This run uses the IHP SG13G2 PDK with a modified .lib file. The gates' delay, capacitance and power values were changed, so the results differ from those of the original IHP SG13G2. The other PDK files (.lef, .gds, wire RC) are unchanged.

$ cat config.mk
export PLATFORM = ihp-sg13g2
export DESIGN_NAME = fifo_rd_stream
export DESIGN_NICKNAME = d
export VERILOG_FILES = /design/src/rtl/fifo_rd_stream.sv
export SDC_FILE = /design/constraint.sdc
export NUM_CORES = 1
export LEC_CHECK = 0
export ABC_CLOCK_PERIOD_IN_PS = 2200
export BUFFER_PORTS_ARGS = -buffer_cell sg13g2_buf_4
export CORE_MARGIN = 18
export CORE_UTILIZATION = 55
export DETAILED_ROUTE_END_ITERATION = 8
export GPL_TIMING_DRIVEN = 0
export LIB_FILES = /design/modified/sg13g2_stdcell_typ_1p20V_25C.lib
export PLACE_DENSITY = 0.79
export SLEW_MARGIN = 20
export SYNTH_ARGS = -nofsm -noshare
export SYNTH_HDL_FRONTEND = slang
export SYNTH_HIERARCHICAL = 1
export SYNTH_SLANG_ARGS = --single-unit
$ cat constraint.sdc
create_clock -name r_clk -period 2.2 [get_ports r_clk]
set_clock_uncertainty 0.1 [all_clocks]
set_input_delay 0.22 -clock r_clk [delete_from_list [all_inputs] [get_ports r_clk]]
set_output_delay 0.22 -clock r_clk [all_outputs]
set_load 0.01 [all_outputs]
$ cat src/rtl/fifo_rd_stream.sv
// ---------------------------------------------------------------------------
// fifo_rd_stream
// Read-side drain engine for the dual-clock FIFO (read clock domain).
// Issues FIFO reads against the registered empty flag, absorbs the FIFO's
// one-cycle read latency and delivers beats on a valid/ready stream through
// a 2-entry buffer with registered m_valid/m_data.
//
// Optional feature: define FIFO_RD_STREAM_CNT_EN to add the beat_cnt port,
// a CW-bit wrapping count of accepted output beats.
// ---------------------------------------------------------------------------

// Property checker for the credit scheme of fifo_rd_stream.
module fifo_rd_stream_chk #(
    parameter int CW = 16
) (
    input logic       clk,
    input logic       rst_n,
    input logic       push,
    input logic       pop,
    input logic [1:0] occ
);

    // A capture into a full buffer that is not draining would lose data.
    a_no_overflow: assert property (@(posedge clk) disable iff (!rst_n)
        !(push && (occ == 2'd2) && !pop));

    // Buffered beats plus the read in flight never exceed the buffer depth.
    a_credit: assert property (@(posedge clk) disable iff (!rst_n)
        (({1'b0, occ} + {2'b00, push}) <= 3'd2));

    // The beat counter needs at least one bit.
    a_cw_legal: assert property (@(posedge clk) (CW >= 1));

endmodule

module fifo_rd_stream #(
    parameter int DW = 8,
    parameter int CW = 16
) (
    input  logic          r_clk,
    input  logic          r_rst_n,
    input  logic          en,
    input  logic          fifo_empty,
    output logic          fifo_r_en,
    input  logic [DW-1:0] fifo_r_data,
    output logic          m_valid,
    output logic [DW-1:0] m_data,
    input  logic          m_ready,
    output logic [1:0]    buf_lvl
`ifdef FIFO_RD_STREAM_CNT_EN
    ,
    output logic [CW-1:0] beat_cnt
`endif
);

    // ------------------------------------------------------------------
    // State
    // ------------------------------------------------------------------
    logic          run_r;        // goes high one edge after reset release
    logic          inflight_r;   // a FIFO read was accepted last cycle
    logic [1:0]    occ_r;        // buffer occupancy, 0..2
    logic          head_r;       // entry presented on m_data
    logic          tail_r;       // entry written by the next capture
    logic [DW-1:0] mem_r [2];    // buffer storage
    logic          m_valid_r;
    logic [DW-1:0] m_data_r;

    // ------------------------------------------------------------------
    // Next-state signals
    // ------------------------------------------------------------------
    logic          pop_s;
    logic          push_s;
    logic [2:0]    credit_s;
    logic          rd_en_s;
    logic [1:0]    occ_nxt_s;
    logic          head_nxt_s;
    logic          tail_nxt_s;
    logic          m_valid_nxt_s;
    logic [DW-1:0] m_data_nxt_s;

    // Read issue: only request a beat if it is guaranteed a buffer slot,
    // counting the read already in flight and the pop happening this cycle.
    always_comb begin
        pop_s    = m_valid_r && m_ready;
        push_s   = inflight_r;
        credit_s = {1'b0, occ_r} + {2'b00, inflight_r} - {2'b00, pop_s};
        if (run_r && en && !fifo_empty && (credit_s < 3'd2)) begin
            rd_en_s = 1'b1;
        end else begin
            rd_en_s = 1'b0;
        end
    end

    // Occupancy and pointer update from the push/pop pair.
    always_comb begin
        case ({push_s, pop_s})
            2'b10:   occ_nxt_s = occ_r + 2'd1;
            2'b01:   occ_nxt_s = occ_r - 2'd1;
            2'b11:   occ_nxt_s = occ_r;
            2'b00:   occ_nxt_s = occ_r;
            default: occ_nxt_s = occ_r;
        endcase
        head_nxt_s    = head_r ^ pop_s;
        tail_nxt_s    = tail_r ^ push_s;
        m_valid_nxt_s = (occ_nxt_s != 2'd0);
    end

    // Next output word is the post-update head entry; a capture landing on
    // that entry this cycle must bypass storage so m_data is never stale.
    always_comb begin
        if (push_s && (tail_r == head_nxt_s)) begin
            m_data_nxt_s = fifo_r_data;
        end else begin
            m_data_nxt_s = mem_r[head_nxt_s];
        end
    end

    // Start-up gate and read-latency tracking.
    always_ff @(posedge r_clk or negedge r_rst_n) begin
        if (!r_rst_n) begin
            run_r      <= 1'b0;
            inflight_r <= 1'b0;
        end else begin
            run_r      <= 1'b1;
            inflight_r <= rd_en_s;
        end
    end

    // Buffer pointers, occupancy and the registered output stage.
    always_ff @(posedge r_clk or negedge r_rst_n) begin
        if (!r_rst_n) begin
            occ_r     <= 2'd0;
            head_r    <= 1'b0;
            tail_r    <= 1'b0;
            m_valid_r <= 1'b0;
            m_data_r  <= {DW{1'b0}};
        end else begin
            occ_r     <= occ_nxt_s;
            head_r    <= head_nxt_s;
            tail_r    <= tail_nxt_s;
            m_valid_r <= m_valid_nxt_s;
            m_data_r  <= m_data_nxt_s;
        end
    end

    // Buffer storage: capture FIFO read data at the tail.
    always_ff @(posedge r_clk or negedge r_rst_n) begin
        if (!r_rst_n) begin
            mem_r[0] <= {DW{1'b0}};
            mem_r[1] <= {DW{1'b0}};
        end else if (push_s) begin
            mem_r[tail_r] <= fifo_r_data;
        end else begin
            mem_r[0] <= mem_r[0];
            mem_r[1] <= mem_r[1];
        end
    end

`ifdef FIFO_RD_STREAM_CNT_EN
    logic [CW-1:0] beat_cnt_r;

    // Accepted-beat counter, wraps naturally at 2^CW.
    always_ff @(posedge r_clk or negedge r_rst_n) begin
        if (!r_rst_n) begin
            beat_cnt_r <= {CW{1'b0}};
        end else if (pop_s) begin
            beat_cnt_r <= beat_cnt_r + {{(CW-1){1'b0}}, 1'b1};
        end else begin
            beat_cnt_r <= beat_cnt_r;
        end
    end

    assign beat_cnt = beat_cnt_r;
`endif

    assign fifo_r_en = rd_en_s;
    assign m_valid   = m_valid_r;
    assign m_data    = m_data_r;
    assign buf_lvl   = occ_r;

    fifo_rd_stream_chk #(
        .CW (CW)
    ) u_chk (
        .clk   (r_clk),
        .rst_n (r_rst_n),
        .push  (push_s),
        .pop   (pop_s),
        .occ   (occ_r)
    );

endmodule

$ cat ihp-sg13g2_excerpts/config.mk
# From ihp-sg13g2/config.mk (excerpt)
# The design's config.mk overrides what is set with ?=.
export DONT_USE_CELLS += \
sg13g2_lgcp_1 \
sg13g2_sighold \
sg13g2_slgcp_1 \
sg13g2_dfrbp_2
export MIN_ROUTING_LAYER    ?= Metal2
export MAX_ROUTING_LAYER    ?= Metal5
$ cat ihp-sg13g2_excerpts/tech.lef
# From ihp-sg13g2/lef/sg13g2_tech.lef (excerpt)
LAYER Metal2
  TYPE ROUTING ;
  DIRECTION VERTICAL ;
  PITCH 0.48 ;
  WIDTH 0.20 ;
END Metal2
LAYER Metal3
  TYPE ROUTING ;
  DIRECTION HORIZONTAL ;
  PITCH 0.42 ;
  WIDTH 0.20 ;
END Metal3
LAYER Metal4
  TYPE ROUTING ;
  DIRECTION VERTICAL ;
  PITCH 0.48 ;
  WIDTH 0.20 ;
END Metal4
LAYER Metal5
  TYPE ROUTING ;
  DIRECTION HORIZONTAL ;
  PITCH 0.42 ;
  WIDTH 0.20 ;
END Metal5
# From ihp-sg13g2/lef/sg13g2_stdcell.lef (excerpt)
SITE CoreSite
  CLASS CORE ;
  SIZE 0.48 BY 3.78 ;
END CoreSite
$ cat ihp-sg13g2_excerpts/setRC.tcl
# From ihp-sg13g2/setRC.tcl (excerpt)
# Resistance in kohm and capacitance in pF, per um of wire. Final timing uses extracted values instead.
set_layer_rc -layer Metal2 -resistance 2.53519E-03 -capacitance 1.69121E-04
set_layer_rc -layer Metal3 -resistance 1.54329E-03 -capacitance 1.82832E-04
set_layer_rc -layer Metal4 -resistance 6.31424E-04 -capacitance 1.66454E-04
set_layer_rc -layer Metal5 -resistance 6.84051E-04 -capacitance 8.57431E-05
set_wire_rc -signal -resistance 2.07259E-03 -capacitance 1.73072E-04
set_wire_rc -clock -resistance 2.48603E-03 -capacitance 1.44812E-04
$ cat ihp-sg13g2_excerpts/modified/cells.lib
/* modified .lib: these are not the original PDK's values */
/* An excerpt, not the whole library; the values are the modified ones that the flow read. It holds,
   for a selection of cell families, the type with the most total area after synthesis of run 1.
   Some cells of the worst setup path after synthesis of run 1 are included. Delay tables are given
   for some arcs of that path, cut to the rows and columns near its slews and loads. Of an arc's
   conditions, only those that set its delay on the path are kept. The other tables are samples, cut
   to their first index points. Other cells, attributes and tables are omitted. */
/* /design/modified/sg13g2_stdcell_typ_1p20V_25C.lib (modified) */
library (sg13g2_stdcell_typ_1p20V_25C) {
  delay_model : table_lookup;
  capacitive_load_unit (1,pf);
  leakage_power_unit : "1pW";
  time_unit : "1ns";
  voltage_unit : "1V";
  nom_voltage : 1.2;
  power_lut_template (POWER_7x7ds1) {
    variable_1 : input_transition_time;
    variable_2 : total_output_net_capacitance;
  }
  lu_table_template (TIMING_DELAY_7x7ds1) {
    variable_1 : input_net_transition;
    variable_2 : total_output_net_capacitance;
  }
  power_lut_template (passive_POWER_7x1ds1) {
    variable_1 : input_transition_time;
  }
  cell (sg13g2_a21oi_1) {
    area : 9.072;
    cell_leakage_power : 116.767;
    pin (Y) {
      direction : "output";
      function : "!((A1*A2)+B1)";
    }
    pin (A1) {
      direction : "input";
      capacitance : 0.00268239;
    }
    pin (A2) {
      direction : "input";
      capacitance : 0.00271405;
    }
    pin (B1) {
      direction : "input";
      capacitance : 0.00256168;
    }
  }
  cell (sg13g2_a22oi_1) {
    area : 10.8486;
    pin (Y) {
      direction : "output";
      function : "!((A1*A2)+(B1*B2))";
      timing () {
        related_pin : "A2";
        timing_sense : negative_unate;
        timing_type : combinational;
        when : "(A1 * B1)";
        cell_rise (TIMING_DELAY_7x7ds1) {
          index_1 ("0.0186, 0.0966");
          index_2 ("0.001, 0.0234");
          values ( \
            "0.0466575, 0.146049", \
            "0.0694923, 0.171723" \
          );
        }
      }
    }
    pin (A1) {
      direction : "input";
      capacitance : 0.00276221;
    }
    pin (A2) {
      direction : "input";
      capacitance : 0.00275516;
    }
    pin (B1) {
      direction : "input";
      capacitance : 0.0027037;
    }
    pin (B2) {
      direction : "input";
      capacitance : 0.0026837;
    }
  }
  cell (sg13g2_and2_2) {
    area : 10.8864;
    cell_leakage_power : 149.327;
    pin (X) {
      direction : "output";
      function : "(A*B)";
      timing () {
        related_pin : "A";
        timing_sense : positive_unate;
        timing_type : combinational;
        cell_rise (TIMING_DELAY_7x7ds1) {
          index_1 ("0.0186, 0.0966");
          index_2 ("0.001, 0.0468");
          values ( \
            "0.0968552, 0.18869", \
            "0.139762, 0.23259" \
          );
        }
      }
    }
    pin (A) {
      direction : "input";
      capacitance : 0.00241171;
    }
    pin (B) {
      direction : "input";
      capacitance : 0.00242556;
    }
  }
  cell (sg13g2_buf_16) {
    area : 45.36;
    pin (X) {
      direction : "output";
      function : "A";
      timing () {
        related_pin : "A";
        timing_sense : positive_unate;
        timing_type : combinational;
        cell_rise (TIMING_DELAY_7x7ds1) {
          index_1 ("0.0186, 0.0966");
          index_2 ("0.001, 0.3744");
          values ( \
            "0.0794768, 0.184518", \
            "0.132926, 0.239662" \
          );
        }
      }
    }
    pin (A) {
      direction : "input";
      capacitance : 0.0167089;
    }
  }
  cell (sg13g2_buf_8) {
    area : 23.5872;
    cell_leakage_power : 644.202;
    pin (X) {
      direction : "output";
      function : "A";
      timing () {
        related_pin : "A";
        timing_sense : positive_unate;
        timing_type : combinational;
        cell_rise (TIMING_DELAY_7x7ds1) {
          index_1 ("0.0186, 0.0966");
          index_2 ("0.001, 0.1872");
          values ( \
            "0.079336, 0.18277", \
            "0.133023, 0.238127" \
          );
        }
      }
    }
    pin (A) {
      direction : "input";
      capacitance : 0.00839446;
    }
  }
  cell (sg13g2_dfrbpq_1) {
    area : 48.9888;
    cell_leakage_power : 439.044;
    pin (Q) {
      direction : "output";
      function : "IQ";
      timing () {
        related_pin : "CLK";
        timing_sense : non_unate;
        timing_type : rising_edge;
        cell_rise (TIMING_DELAY_7x7ds1) {
          index_1 ("0.0186, 0.0966");
          index_2 ("0.001, 0.0234, 0.039");
          values ( \
            "0.187574, 0.265867, 0.317846", \
            "0.23266, 0.311642, 0.363761" \
          );
        }
      }
    }
    pin (CLK) {
      direction : "input";
      capacitance : 0.00243732;
      internal_power () {
        rise_power (passive_POWER_7x1ds1) {
          index_1 ("0.0186, 0.0966, 0.174");
          values ( \
            "0.013698, 0.013219, 0.0132518" \
          );
        }
      }
    }
    pin (D) {
      direction : "input";
      capacitance : 0.00124927;
    }
    pin (RESET_B) {
      direction : "input";
      capacitance : 0.00447626;
    }
    ff (IQ,IQN) {
      clear : "RESET_B'";
      clocked_on : "CLK";
      next_state : "D";
    }
  }
  cell (sg13g2_inv_1) {
    area : 5.4432;
    cell_leakage_power : 28.9815;
    pin (Y) {
      direction : "output";
      function : "!(A)";
      timing () {
        related_pin : "A";
        timing_sense : negative_unate;
        timing_type : combinational;
        cell_rise (TIMING_DELAY_7x7ds1) {
          index_1 ("0.0186, 0.0966, 0.174");
          index_2 ("0.001, 0.0234, 0.039");
          values ( \
            "0.0267341, 0.110366, 0.166578", \
            "0.0517834, 0.165593, 0.224045", \
            "0.0642971, 0.209339, 0.274608" \
          );
        }
      }
    }
    pin (A) {
      direction : "input";
      capacitance : 0.00197854;
    }
  }
  cell (sg13g2_mux2_1) {
    area : 18.144;
    cell_leakage_power : 113.316;
    pin (X) {
      direction : "output";
      function : "(!S*A0)+(S*A1)";
      timing () {
        related_pin : "S";
        timing_sense : negative_unate;
        timing_type : combinational;
        when : "(A0 * !A1)";
        cell_fall (TIMING_DELAY_7x7ds1) {
          index_1 ("0.0186, 0.0966");
          index_2 ("0.001, 0.0234");
          values ( \
            "0.174645, 0.257902", \
            "0.21671, 0.299876" \
          );
        }
      }
      internal_power () {
        related_pin : "S";
        rise_power (POWER_7x7ds1) {
          index_1 ("0.0186, 0.0966, 0.174");
          index_2 ("0.001, 0.0234, 0.039");
          values ( \
            "0.0145228, 0.0151318, 0.0151758", \
            "0.0143767, 0.0149548, 0.0150482", \
            "0.0143268, 0.0147916, 0.0148901" \
          );
        }
      }
    }
    pin (A0) {
      direction : "input";
      capacitance : 0.0025303;
    }
    pin (A1) {
      direction : "input";
      capacitance : 0.002625;
    }
    pin (S) {
      direction : "input";
      capacitance : 0.00459578;
    }
  }
  cell (sg13g2_nand2_1) {
    area : 7.2576;
    cell_leakage_power : 54.4346;
    pin (Y) {
      direction : "output";
      function : "!(A*B)";
      timing () {
        related_pin : "A";
        timing_sense : negative_unate;
        timing_type : combinational;
        cell_rise (TIMING_DELAY_7x7ds1) {
          index_1 ("0.0186, 0.0966");
          index_2 ("0.001, 0.0234, 0.039");
          values ( \
            "0.0324867, 0.12421, 0.186037", \
            "0.062499, 0.185204, 0.249236" \
          );
        }
      }
      internal_power () {
        related_pin : "B";
        rise_power (POWER_7x7ds1) {
          index_1 ("0.0186, 0.0966");
          index_2 ("0.001, 0.0234");
          values ( \
            "0.00218669, 0.00235208", \
            "0.00201568, 0.00219948" \
          );
        }
      }
    }
    pin (A) {
      direction : "input";
      capacitance : 0.00199129;
    }
    pin (B) {
      direction : "input";
      capacitance : 0.0020549;
    }
  }
  cell (sg13g2_nor2_1) {
    area : 7.2576;
    cell_leakage_power : 78.7773;
    pin (Y) {
      direction : "output";
      function : "!(A+B)";
      timing () {
        related_pin : "A";
        timing_sense : negative_unate;
        timing_type : combinational;
        cell_rise (TIMING_DELAY_7x7ds1) {
          index_1 ("0.0186, 0.0966");
          index_2 ("0.001, 0.0234");
          values ( \
            "0.0406895, 0.167729", \
            "0.0636423, 0.197919" \
          );
        }
      }
    }
    pin (A) {
      direction : "input";
      capacitance : 0.00240214;
    }
    pin (B) {
      direction : "input";
      capacitance : 0.00230606;
    }
  }
  cell (sg13g2_o21ai_1) {
    area : 9.072;
    cell_leakage_power : 103.845;
    pin (Y) {
      direction : "output";
      function : "!((A1+A2)*B1)";
      timing () {
        related_pin : "A1";
        timing_sense : negative_unate;
        timing_type : combinational;
        cell_rise (TIMING_DELAY_7x7ds1) {
          index_1 ("0.0186, 0.0966");
          index_2 ("0.001, 0.0234");
          values ( \
            "0.0855571, 0.286243", \
            "0.122046, 0.327721" \
          );
        }
      }
    }
    pin (A1) {
      direction : "input";
      capacitance : 0.0032704;
    }
    pin (A2) {
      direction : "input";
      capacitance : 0.00324038;
    }
    pin (B1) {
      direction : "input";
      capacitance : 0.00311334;
    }
  }
  cell (sg13g2_tiehi) {
    area : 7.2576;
    cell_leakage_power : 31.9364;
    pin (L_HI) {
      direction : "output";
      function : "1";
    }
  }
  cell (sg13g2_xnor2_1) {
    area : 14.5152;
    pin (Y) {
      direction : "output";
      function : "!(A^B)";
      timing () {
        related_pin : "B";
        timing_sense : non_unate;
        timing_type : combinational;
        cell_rise (TIMING_DELAY_7x7ds1) {
          index_1 ("0.0186, 0.0966");
          index_2 ("0.001, 0.0234, 0.039");
          values ( \
            "0.0433688, 0.165793, 0.248614", \
            "0.069404, 0.198925, 0.282013" \
          );
        }
      }
    }
    pin (A) {
      direction : "input";
      capacitance : 0.00432878;
    }
    pin (B) {
      direction : "input";
      capacitance : 0.003918;
    }
  }
  cell (sg13g2_xor2_1) {
    area : 14.5152;
    cell_leakage_power : 142.309;
    pin (X) {
      direction : "output";
      function : "(A^B)";
    }
    pin (A) {
      direction : "input";
      capacitance : 0.00442386;
    }
    pin (B) {
      direction : "input";
      capacitance : 0.00395442;
    }
  }
}
# results with the modified .lib
; ---- Cells and area after synthesis of run 1, for the excerpt's cell types
[synth_cells_by_type]
columns = cell_type, count, total_area_um2
row1 = dfrbpq_1, 31, 1518.7
row2 = mux2_1, 11, 199.6
row3 = nand2_1, 26, 188.7
row4 = o21ai_1, 19, 172.4
row5 = inv_1, 18, 98.0
row6 = a21oi_1, 10, 90.7
row7 = a22oi_1, 8, 86.8
row8 = nor2_1, 10, 72.6
row9 = buf_8, 3, 70.8
row10 = buf_16, 1, 45.4
row11 = xor2_1, 3, 43.5
row12 = xnor2_1, 2, 29.0
row13 = and2_2, 1, 10.9
row14 = tiehi, 1, 7.3
row15 = types not in the excerpt (9), 26, 317.5
row16 = all cells, 170, 2951.7

; ---- Worst setup path after synthesis of run 1, arc by arc
; OpenSTA, ideal clock, no wires.
[synth_launch]
kind = reg-to-reg
launch_clock_arrival_ns = 0.0000
[synth_arcs]
columns = cell_type, arc, edges, input_transition_ns, fanout, load_cap_pF, cell_delay_ns
row1 = dfrbpq_1, CLK -> Q, rise -> rise, 0.0000, 2, 0.0124, 0.2166
row2 = and2_2, A -> X, rise -> rise, 0.0732, 1, 0.0085, 0.1421
row3 = buf_8, A -> X, rise -> rise, 0.0448, 8, 0.0262, 0.1114
row4 = xnor2_1, B -> Y, rise -> rise, 0.0393, 1, 0.0085, 0.0921
row5 = buf_8, A -> X, rise -> rise, 0.0941, 7, 0.0487, 0.1582
row6 = buf_16, A -> X, rise -> rise, 0.0573, 10, 0.0464, 0.1189
row7 = mux2_1, S -> X, rise -> fall, 0.0386, 1, 0.0027, 0.1918
row8 = a22oi_1, A2 -> Y, fall -> rise, 0.0440, 1, 0.0012, 0.0552
[synth_capture]
t_arrival_ns = 1.0863
t_required_ns = 1.9527
path_slack_ns = 0.8664

# results with the modified .lib
==> results.tsv, run 1 <==
stage	metric	value	unit
synthesis	Cell variety after synth	23	
layout	final instance area	3558	sq um
setup_path	Worst Setup Start Kind	flop	
timing	Worst Max-Slew Pin Slew	0.3331	ns
timing	pins over their fanout limit	0	
worst_hold_path	min-delay worst type	in2reg	
floorplan	die area	11940	sq um
global_route	vias in the first global route	1352	
global_route	Total Routing Usage GR	0.06598	
setup_path	critical path cell sequence	buf_2 -> buf_1 -> nor2_1 -> nand3_1 -> o21ai_1 -> nor4_1 -> buf_4	
layout	area delta synth->final	20.53	%
synthesis	Synth Flop Type	dfrbpq_1	
timing	Tmin final	1.916	ns
floorplan	tapcell count	0	
clock_tree	H-tree levels	3	
route	DRT iter0 DRCs	86	
synthesis	Avg Inst Size Synth	17.36	sq um
job	Max Cap Viol	0	
setup_path	CP max-delay cell	dfrbpq_1	
global_route	first-pass GRT wire length	8.431	mm
timing	RSZ-0062 raised after global routing	false	
layout	nets	233	
floorplan	Core Box Area	5240	sq um
setup_path	Worst setup EP type	output pin	
global_route	antenna violations before repair	0	
layout	non-filler cells in the finished layout	219	
route	drc violations	0	
synthesis	Ys Warns	3	
layout	Diodes inserted	0	
placement	PortBufs	24	
route	WL/cell	23.74	microns
synthesis	Synth Instances	170	
timing	fin crit share	0.8707	
timing	Slew headroom	0.8671	
synthesis	top-count cell post-synth	dfrbpq_1	
synthesis	synthesized flop and latch total	31	
timing	final-report hold violation count	0	
pwr	Design Power	3.057	mW
global_route	largest net degree at the start of global routing	9	
layout	register area	1519	sq um
setup_path	Buf/Inv on CP	3	
setup_path	worst-path fanout max	8	
setup_path	kind of critical path	reg2out	
timing	final hold slack	0.02496	ns
clock_tree	CTS Root Cell	buf_4	
placement	Placed Cells	208	
layout	fraction of final layout cells sized beyond drive strength 1	0.2329	
route	Vias	1301	
clock_tree	Clock transition at path regs	0.05	ns
placement	GPL Wtd Cong	0.4891	
layout	post-layout util	0.6790	
floorplan	Initial Util	0.5634	
synthesis	Syn Nets	183	
synthesis	area share of the largest cell type after synthesis	0.5145	
floorplan	die height	109.3	microns
timing	fmax	0.5220	GHz
outcome	status	finished clean	
route	WL final	5.200	mm
route	router iterations before antenna repair	4	
route	routed vias/inst	5.941	
setup_path	crit path DAT	1.60	ns
clock_tree	CTS sink cnt	31	
placement	Setup WS pre-CTS	0.3366	ns
floorplan	row count	19	
synthesis	Mapped Area	2952	sq um
placement	dpl cell area	3402	sq um
layout	Multi-input gate area	1129	sq um
global_route	grt ovf	0	
pwr	Max VDD drop	9478	uV
synthesis	cell taking the most area after synthesis	dfrbpq_1	
clock_tree	cts bufs inserted	9	
timing	setup ws final	0.2844	ns
layout	Layout fillers	265	
setup_path	crit-path max cell delay	0.24	ns
floorplan	Die Wd	109.3	microns
clock_tree	post_cts resized	0	
synthesis	register area share after synthesis	0.5145	
clock_tree	largest buffer count on any clock path	2	
timing	setup TNS	0	ns
placement	post-DP HPWL	3.942	mm
setup_path	required time of the worst setup path	1.88	ns
timing	Final Max Tran Viols	0	
timing	# setup viols final	0	
clock_tree	clock latency on the worst-skew pair	0.32	ns
clock_tree	TritonCTS clock tree	built	
clock_tree	postcts setup bufs	0	
setup_path	CP delay by family, top	buffers and inverters	
synthesis	ranking of synthesized cells by area	dfrbpq_1, mux2_1, nand2_1, o21ai_1, mux2_2	
pwr	LEAKAGE	85.02	nW
floorplan	boundary pin count	25	
synthesis	Post-synth top cells	dfrbpq_1, nand2_1, o21ai_1	
pwr	Power per Cell Area	859.1	nW/um^2
route	Post-DRT Antenna Nets	0	
## cell families after synthesis
logic type | Yosys count | synth area share
and+or+nand+nor | 49 | 0.1309
DFF | 31 | 0.5145
xor gates and xnor gates | 5 | 0.02459
AOI/OAI and AO/OA | 37 | 0.1185
muxes | 17 | 0.1082
other | 1 | 0.002459
buffers and inverters | 30 | 0.1008
## routing by layer
metal | vias up | routed length [microns] | global-route usage | share of wire
Metal4 | 0 | 155 | 0 | 0.030
Metal2 | 596 | 2808 | 0.1756 | 0.54
Metal5 | - | 0 | 0 | 0
Metal1 | 678 | - | - | -
Metal3 | 27 | 2236 | 0.09863 | 0.43
## worst reg2reg max path, delay by kind of cell, from the launching register on
family / cells / stage delay, ns
flip-flops: 1 / 0.23
XOR/XNOR: 1 / 0.10
buffers and inverters: 4 / 0.71
AO/OA/AOI/OAI: 1 / 0.07
AND/OR/NAND/NOR: 1 / 0.13
multiplexers: 1 / 0.30
## where the power goes
part / total, mW / switching [mW] / internal, mW
clock: 0.345 / 0.117 / 0.229
combinational: 1.24 / 0.386 / 0.857
sequential: 1.47 / 0.0510 / 1.42
total: 3.06 / 0.553 / 2.50
## worst paths after layout
| kind | from | to | slack [ns] | cells past startpoint |
|---|---|---|---|---|
| max | inflight_r | fifo_r_en | 0.28 | 7 |
| min reg2reg | run_r | inflight_r | 0.26 | 2 |
| min | en | inflight_r | 0.02 | 3 |
| min in group asynchronous | r_rst_n | mem_r[15] | 0.30 | 2 |
| max reg2reg | m_valid | m_data[0] | 0.41 | 8 |
| max in group asynchronous | r_rst_n | m_data[7] | 0.92 | 4 |
## state kept, by name, summed over array words and instances (netlist names)
register / flops
run_r: 1
inflight_r: 1
mem_r: 16
buf_lvl: 2
head_r: 1
m_valid: 1
tail_r: 1
m_data: 8
## cell usage in the layout, fill, tap and decap left out, types with 10 or more instances in the layout
cell type  instances
buf_4             36
dfrbpq_1          31
nand2_1           26
o21ai_1           19
inv_1             18
buf_1             17
mux2_1            11
nor2_1            10
a21oi_1           10
## area by class of cell
| type | count | area share |
|---|---|---|
| Tie cell | 1 | 0.002040 |
| Sequential cell | 31 | 0.4268 |
| Clock buffer | 10 | 0.03927 |
| Inverter | 18 | 0.02754 |
| Multi-Input combinational cell | 108 | 0.3172 |
| Buffer | 12 | 0.05609 |
| Timing Repair Buffer | 39 | 0.1311 |
## repair_timing
item | 4_1_cts | 5_1_grt
endpoints found under the setup margin | 0 | 0
endpoints found under the hold margin | 1 | 0
hold buffers | 1 | 0
(Power assumes the default switching activity.)
==> run 2: changes to the inputs <==
Settings changed: ABC_AREA set to 1, CTS_CLUSTER_DIAMETER set to 120, PLACE_DENSITY 0.79 to 0.8.
# results with the modified .lib
==> run 2 against run 1 <==
Net effect: design area fell by 11%; critical endpoint unchanged; critical path depth shrank 1; via count shrank 6.7%; largest power group unchanged; count of clock-buffer cells in the layout unchanged.
==> results.tsv, run 2 <==
stage	metric	value	unit
synthesis	Mapped Area	2540	sq um
clock_tree	CTS Root Cell	buf_2	
route	WL final	4.949	mm
global_route	Total Routing Usage GR	0.06895	
clock_tree	Post-CTS Hold Buffers	3	
synthesis	ranking of synthesized cells by area	dfrbpq_1, a21oi_1, nor2_1, nor3_1, inv_1	
global_route	first-pass GRT wire length	7.898	mm
synthesis	cell taking the most area after synthesis	dfrbpq_1	
route	Post-DRT Antenna Nets	0	
timing	final-report hold violation count	0	
synthesis	Post-synth top cells	a21oi_1, dfrbpq_1, nor2_1	
pwr	LEAKAGE	67.86	nW
global_route	largest net degree at the start of global routing	9	
floorplan	row count	17	
pwr	Power per Cell Area	739.0	nW/um^2
global_route	grt ovf	0	
job	Max Cap Viol	0	
timing	fmax	0.5757	GHz
clock_tree	post_cts resized	0	
synthesis	Ys Warns	3	
timing	Final Max Tran Viols	0	
route	Vias	1214	
timing	Tmin final	1.737	ns
setup_path	Worst path most repeated cell	nor2_1	
synthesis	Cell variety after synth	18	
layout	nets	212	
route	WL/cell	24.99	microns
layout	area delta synth->final	25.00	%
floorplan	tapcell count	0	
pwr	Design Power	2.347	mW
route	router iterations before antenna repair	4	
clock_tree	cts bufs inserted	9	
setup_path	crit path DAT	1.42	ns
setup_path	kind of critical path	reg2out	
global_route	vias in the first global route	1241	
placement	GPL Wtd Cong	0.4632	
layout	fraction of final layout cells sized beyond drive strength 1	0.2374	
floorplan	Core Box Area	4349	sq um
setup_path	required time of the worst setup path	1.88	ns
layout	Multi-input gate area	889.1	sq um
pwr	Max VDD drop	12150	uV
route	Metal4 wire len	230	microns
floorplan	Die Wd	104.0	microns
synthesis	Synth Instances	147	
synthesis	area share of the largest cell type after synthesis	0.5979	
timing	Slew headroom	0.8419	
layout	register area	1519	sq um
synthesis	Avg Inst Size Synth	17.28	sq um
layout	Top reg by flops	mem_r	
clock_tree	CTS sink cnt	31	
clock_tree	clock latency on the worst-skew pair	0.34	ns
placement	Setup WS pre-CTS	0.5879	ns
layout	number of flip-flops in the largest register	16	
route	DRT iter0 DRCs	77	
timing	setup TNS	0	ns
worst_hold_path	min-delay worst type	in2reg	
synthesis	Syn Nets	160	
placement	post-DP HPWL	3.536	mm
route	WL Metal3	2.132	mm
timing	final hold slack	0.02297	ns
outcome	status	finished clean	
setup_path	worst-path fanout max	5	
layout	commonest cells after routing, fill and taps aside	a21oi_1, dfrbpq_1, nor2_1	
clock_tree	TritonCTS clock tree	built	
layout	Diodes inserted	0	
synthesis	register area share after synthesis	0.5979	
setup_path	CP max-delay cell	dfrbpq_1	
timing	fin crit share	0.7896	
clock_tree	postcts setup bufs	0	
synthesis	synthesized flop and latch total	31	
route	drc violations	0	
floorplan	die height	104.0	microns
setup_path	Worst setup EP type	output pin	
timing	pins over their fanout limit	0	
setup_path	critical path cell sequence	nand2_2 -> xnor2_1 -> nor2_1 -> nor2_1 -> nor3_1 -> buf_4	
setup_path	Reg2Reg Setup Slack	0.58	ns
floorplan	die area	10810	sq um
floorplan	Initial Util	0.5841	
timing	RSZ-0062 raised after global routing	false	
timing	Worst Max-Slew Pin Slew	0.3964	ns
clock_tree	Clock transition at path regs	0.08	ns
clock_tree	H-tree levels	3	
synthesis	Synth Flop Type	dfrbpq_1	
route	routed vias/inst	6.131	
timing	setup ws final	0.4629	ns
timing	# setup viols final	0	
layout	Layout fillers	190	
layout	commonest non-fill, non-tap cell in the layout	a21oi_1	
global_route	antenna violations before repair	0	
route	Metal2 WL	2.587	mm
placement	PortBufs	24	
clock_tree	largest buffer count on any clock path	2	
setup_path	crit-path max cell delay	0.29	ns
setup_path	Worst Setup Start Kind	flop	
floorplan	boundary pin count	25	
synthesis	top-count cell post-synth	a21oi_1	
==> run 2: cell count changes after synthesis, moves of 11 or more <==
| cell | previous run | this run |
|---|---|---|
| a21oi_1 | 10 | 33 |
| mux2_1 | 11 | 0 |
| nand2_1 | 26 | 1 |
| nor2_1 | 10 | 28 |
| nor3_1 | 0 | 20 |
| o21ai_1 | 19 | 0 |
==> run 2: final timing paths <==
path | endpoint | from | cells past startpoint
hold / removal | mem_r[9] | fifo_r_data[1] | 3
setup / recovery | fifo_r_en | m_valid | 6
setup reg to reg | m_data[7] | m_valid | 7
hold reg to reg | mem_r[15] | mem_r[15] | 2
max in group asynchronous | mem_r[10] | r_rst_n | 3
min in group asynchronous | mem_r[5] | r_rst_n | 2
==> run 2: area by class of cell <==
type	count	area share
plain buffers	3	0.01314
clock buffers	10	0.02857
inverters	15	0.02629
multi-input cells	97	0.2800
flip-flops and latches	31	0.4783
tie cells	1	0.002286
repair buffers	41	0.1714
==> run 2: kinds of logic (layout without fill, tap and decap cells) <==
logic type      after synthesis  count (layout)  share of synthesized area
other cells                   1               1                   0.002857
xor+xnor                      5               5                    0.02857
simple gates                 57              57                     0.1921
compound gates               35              35                     0.1293
flops                        31              31                     0.5979
buf+inv                      18              69                    0.04929
==> run 2: per-stage QoR <==
step	util	instance area, sq um	cells
final	0.7301	3175	198
after floorplan	-	2540	147
after global routing	0.7301	3175	198
after global placement	0.6642	2889	171
after CTS	0.7113	3094	193
after detailed placement	0.6792	2954	180
==> run 2: report_power, final <==
| group | total, mW | switching (mW) | internal, mW |
|---|---|---|---|
| logic | 0.694 | 0.287 | 0.406 |
| registers | 1.40 | 0.0736 | 1.33 |
| clock network | 0.250 | 0.121 | 0.129 |
| total | 2.35 | 0.482 | 1.86 |
==> run 2: metal layers <==
layer / global-route usage / vias up / part of all wire
Metal1: - / 613 / -
Metal3: 0.1060 / 48 / 0.43
Metal4: 0.006790 / 0 / 0.046
Metal2: 0.1725 / 553 / 0.52
Metal5: 0 / - / 0
==> run 2: worst max-delay path, delay by kind of cell, from the launching register on <==
family / cells / cell delay (ns)
DFF: 1 / 0.29
xor gates and xnor gates: 1 / 0.14
buffers and inverters: 1 / 0.20
and+or+nand+nor: 4 / 0.44
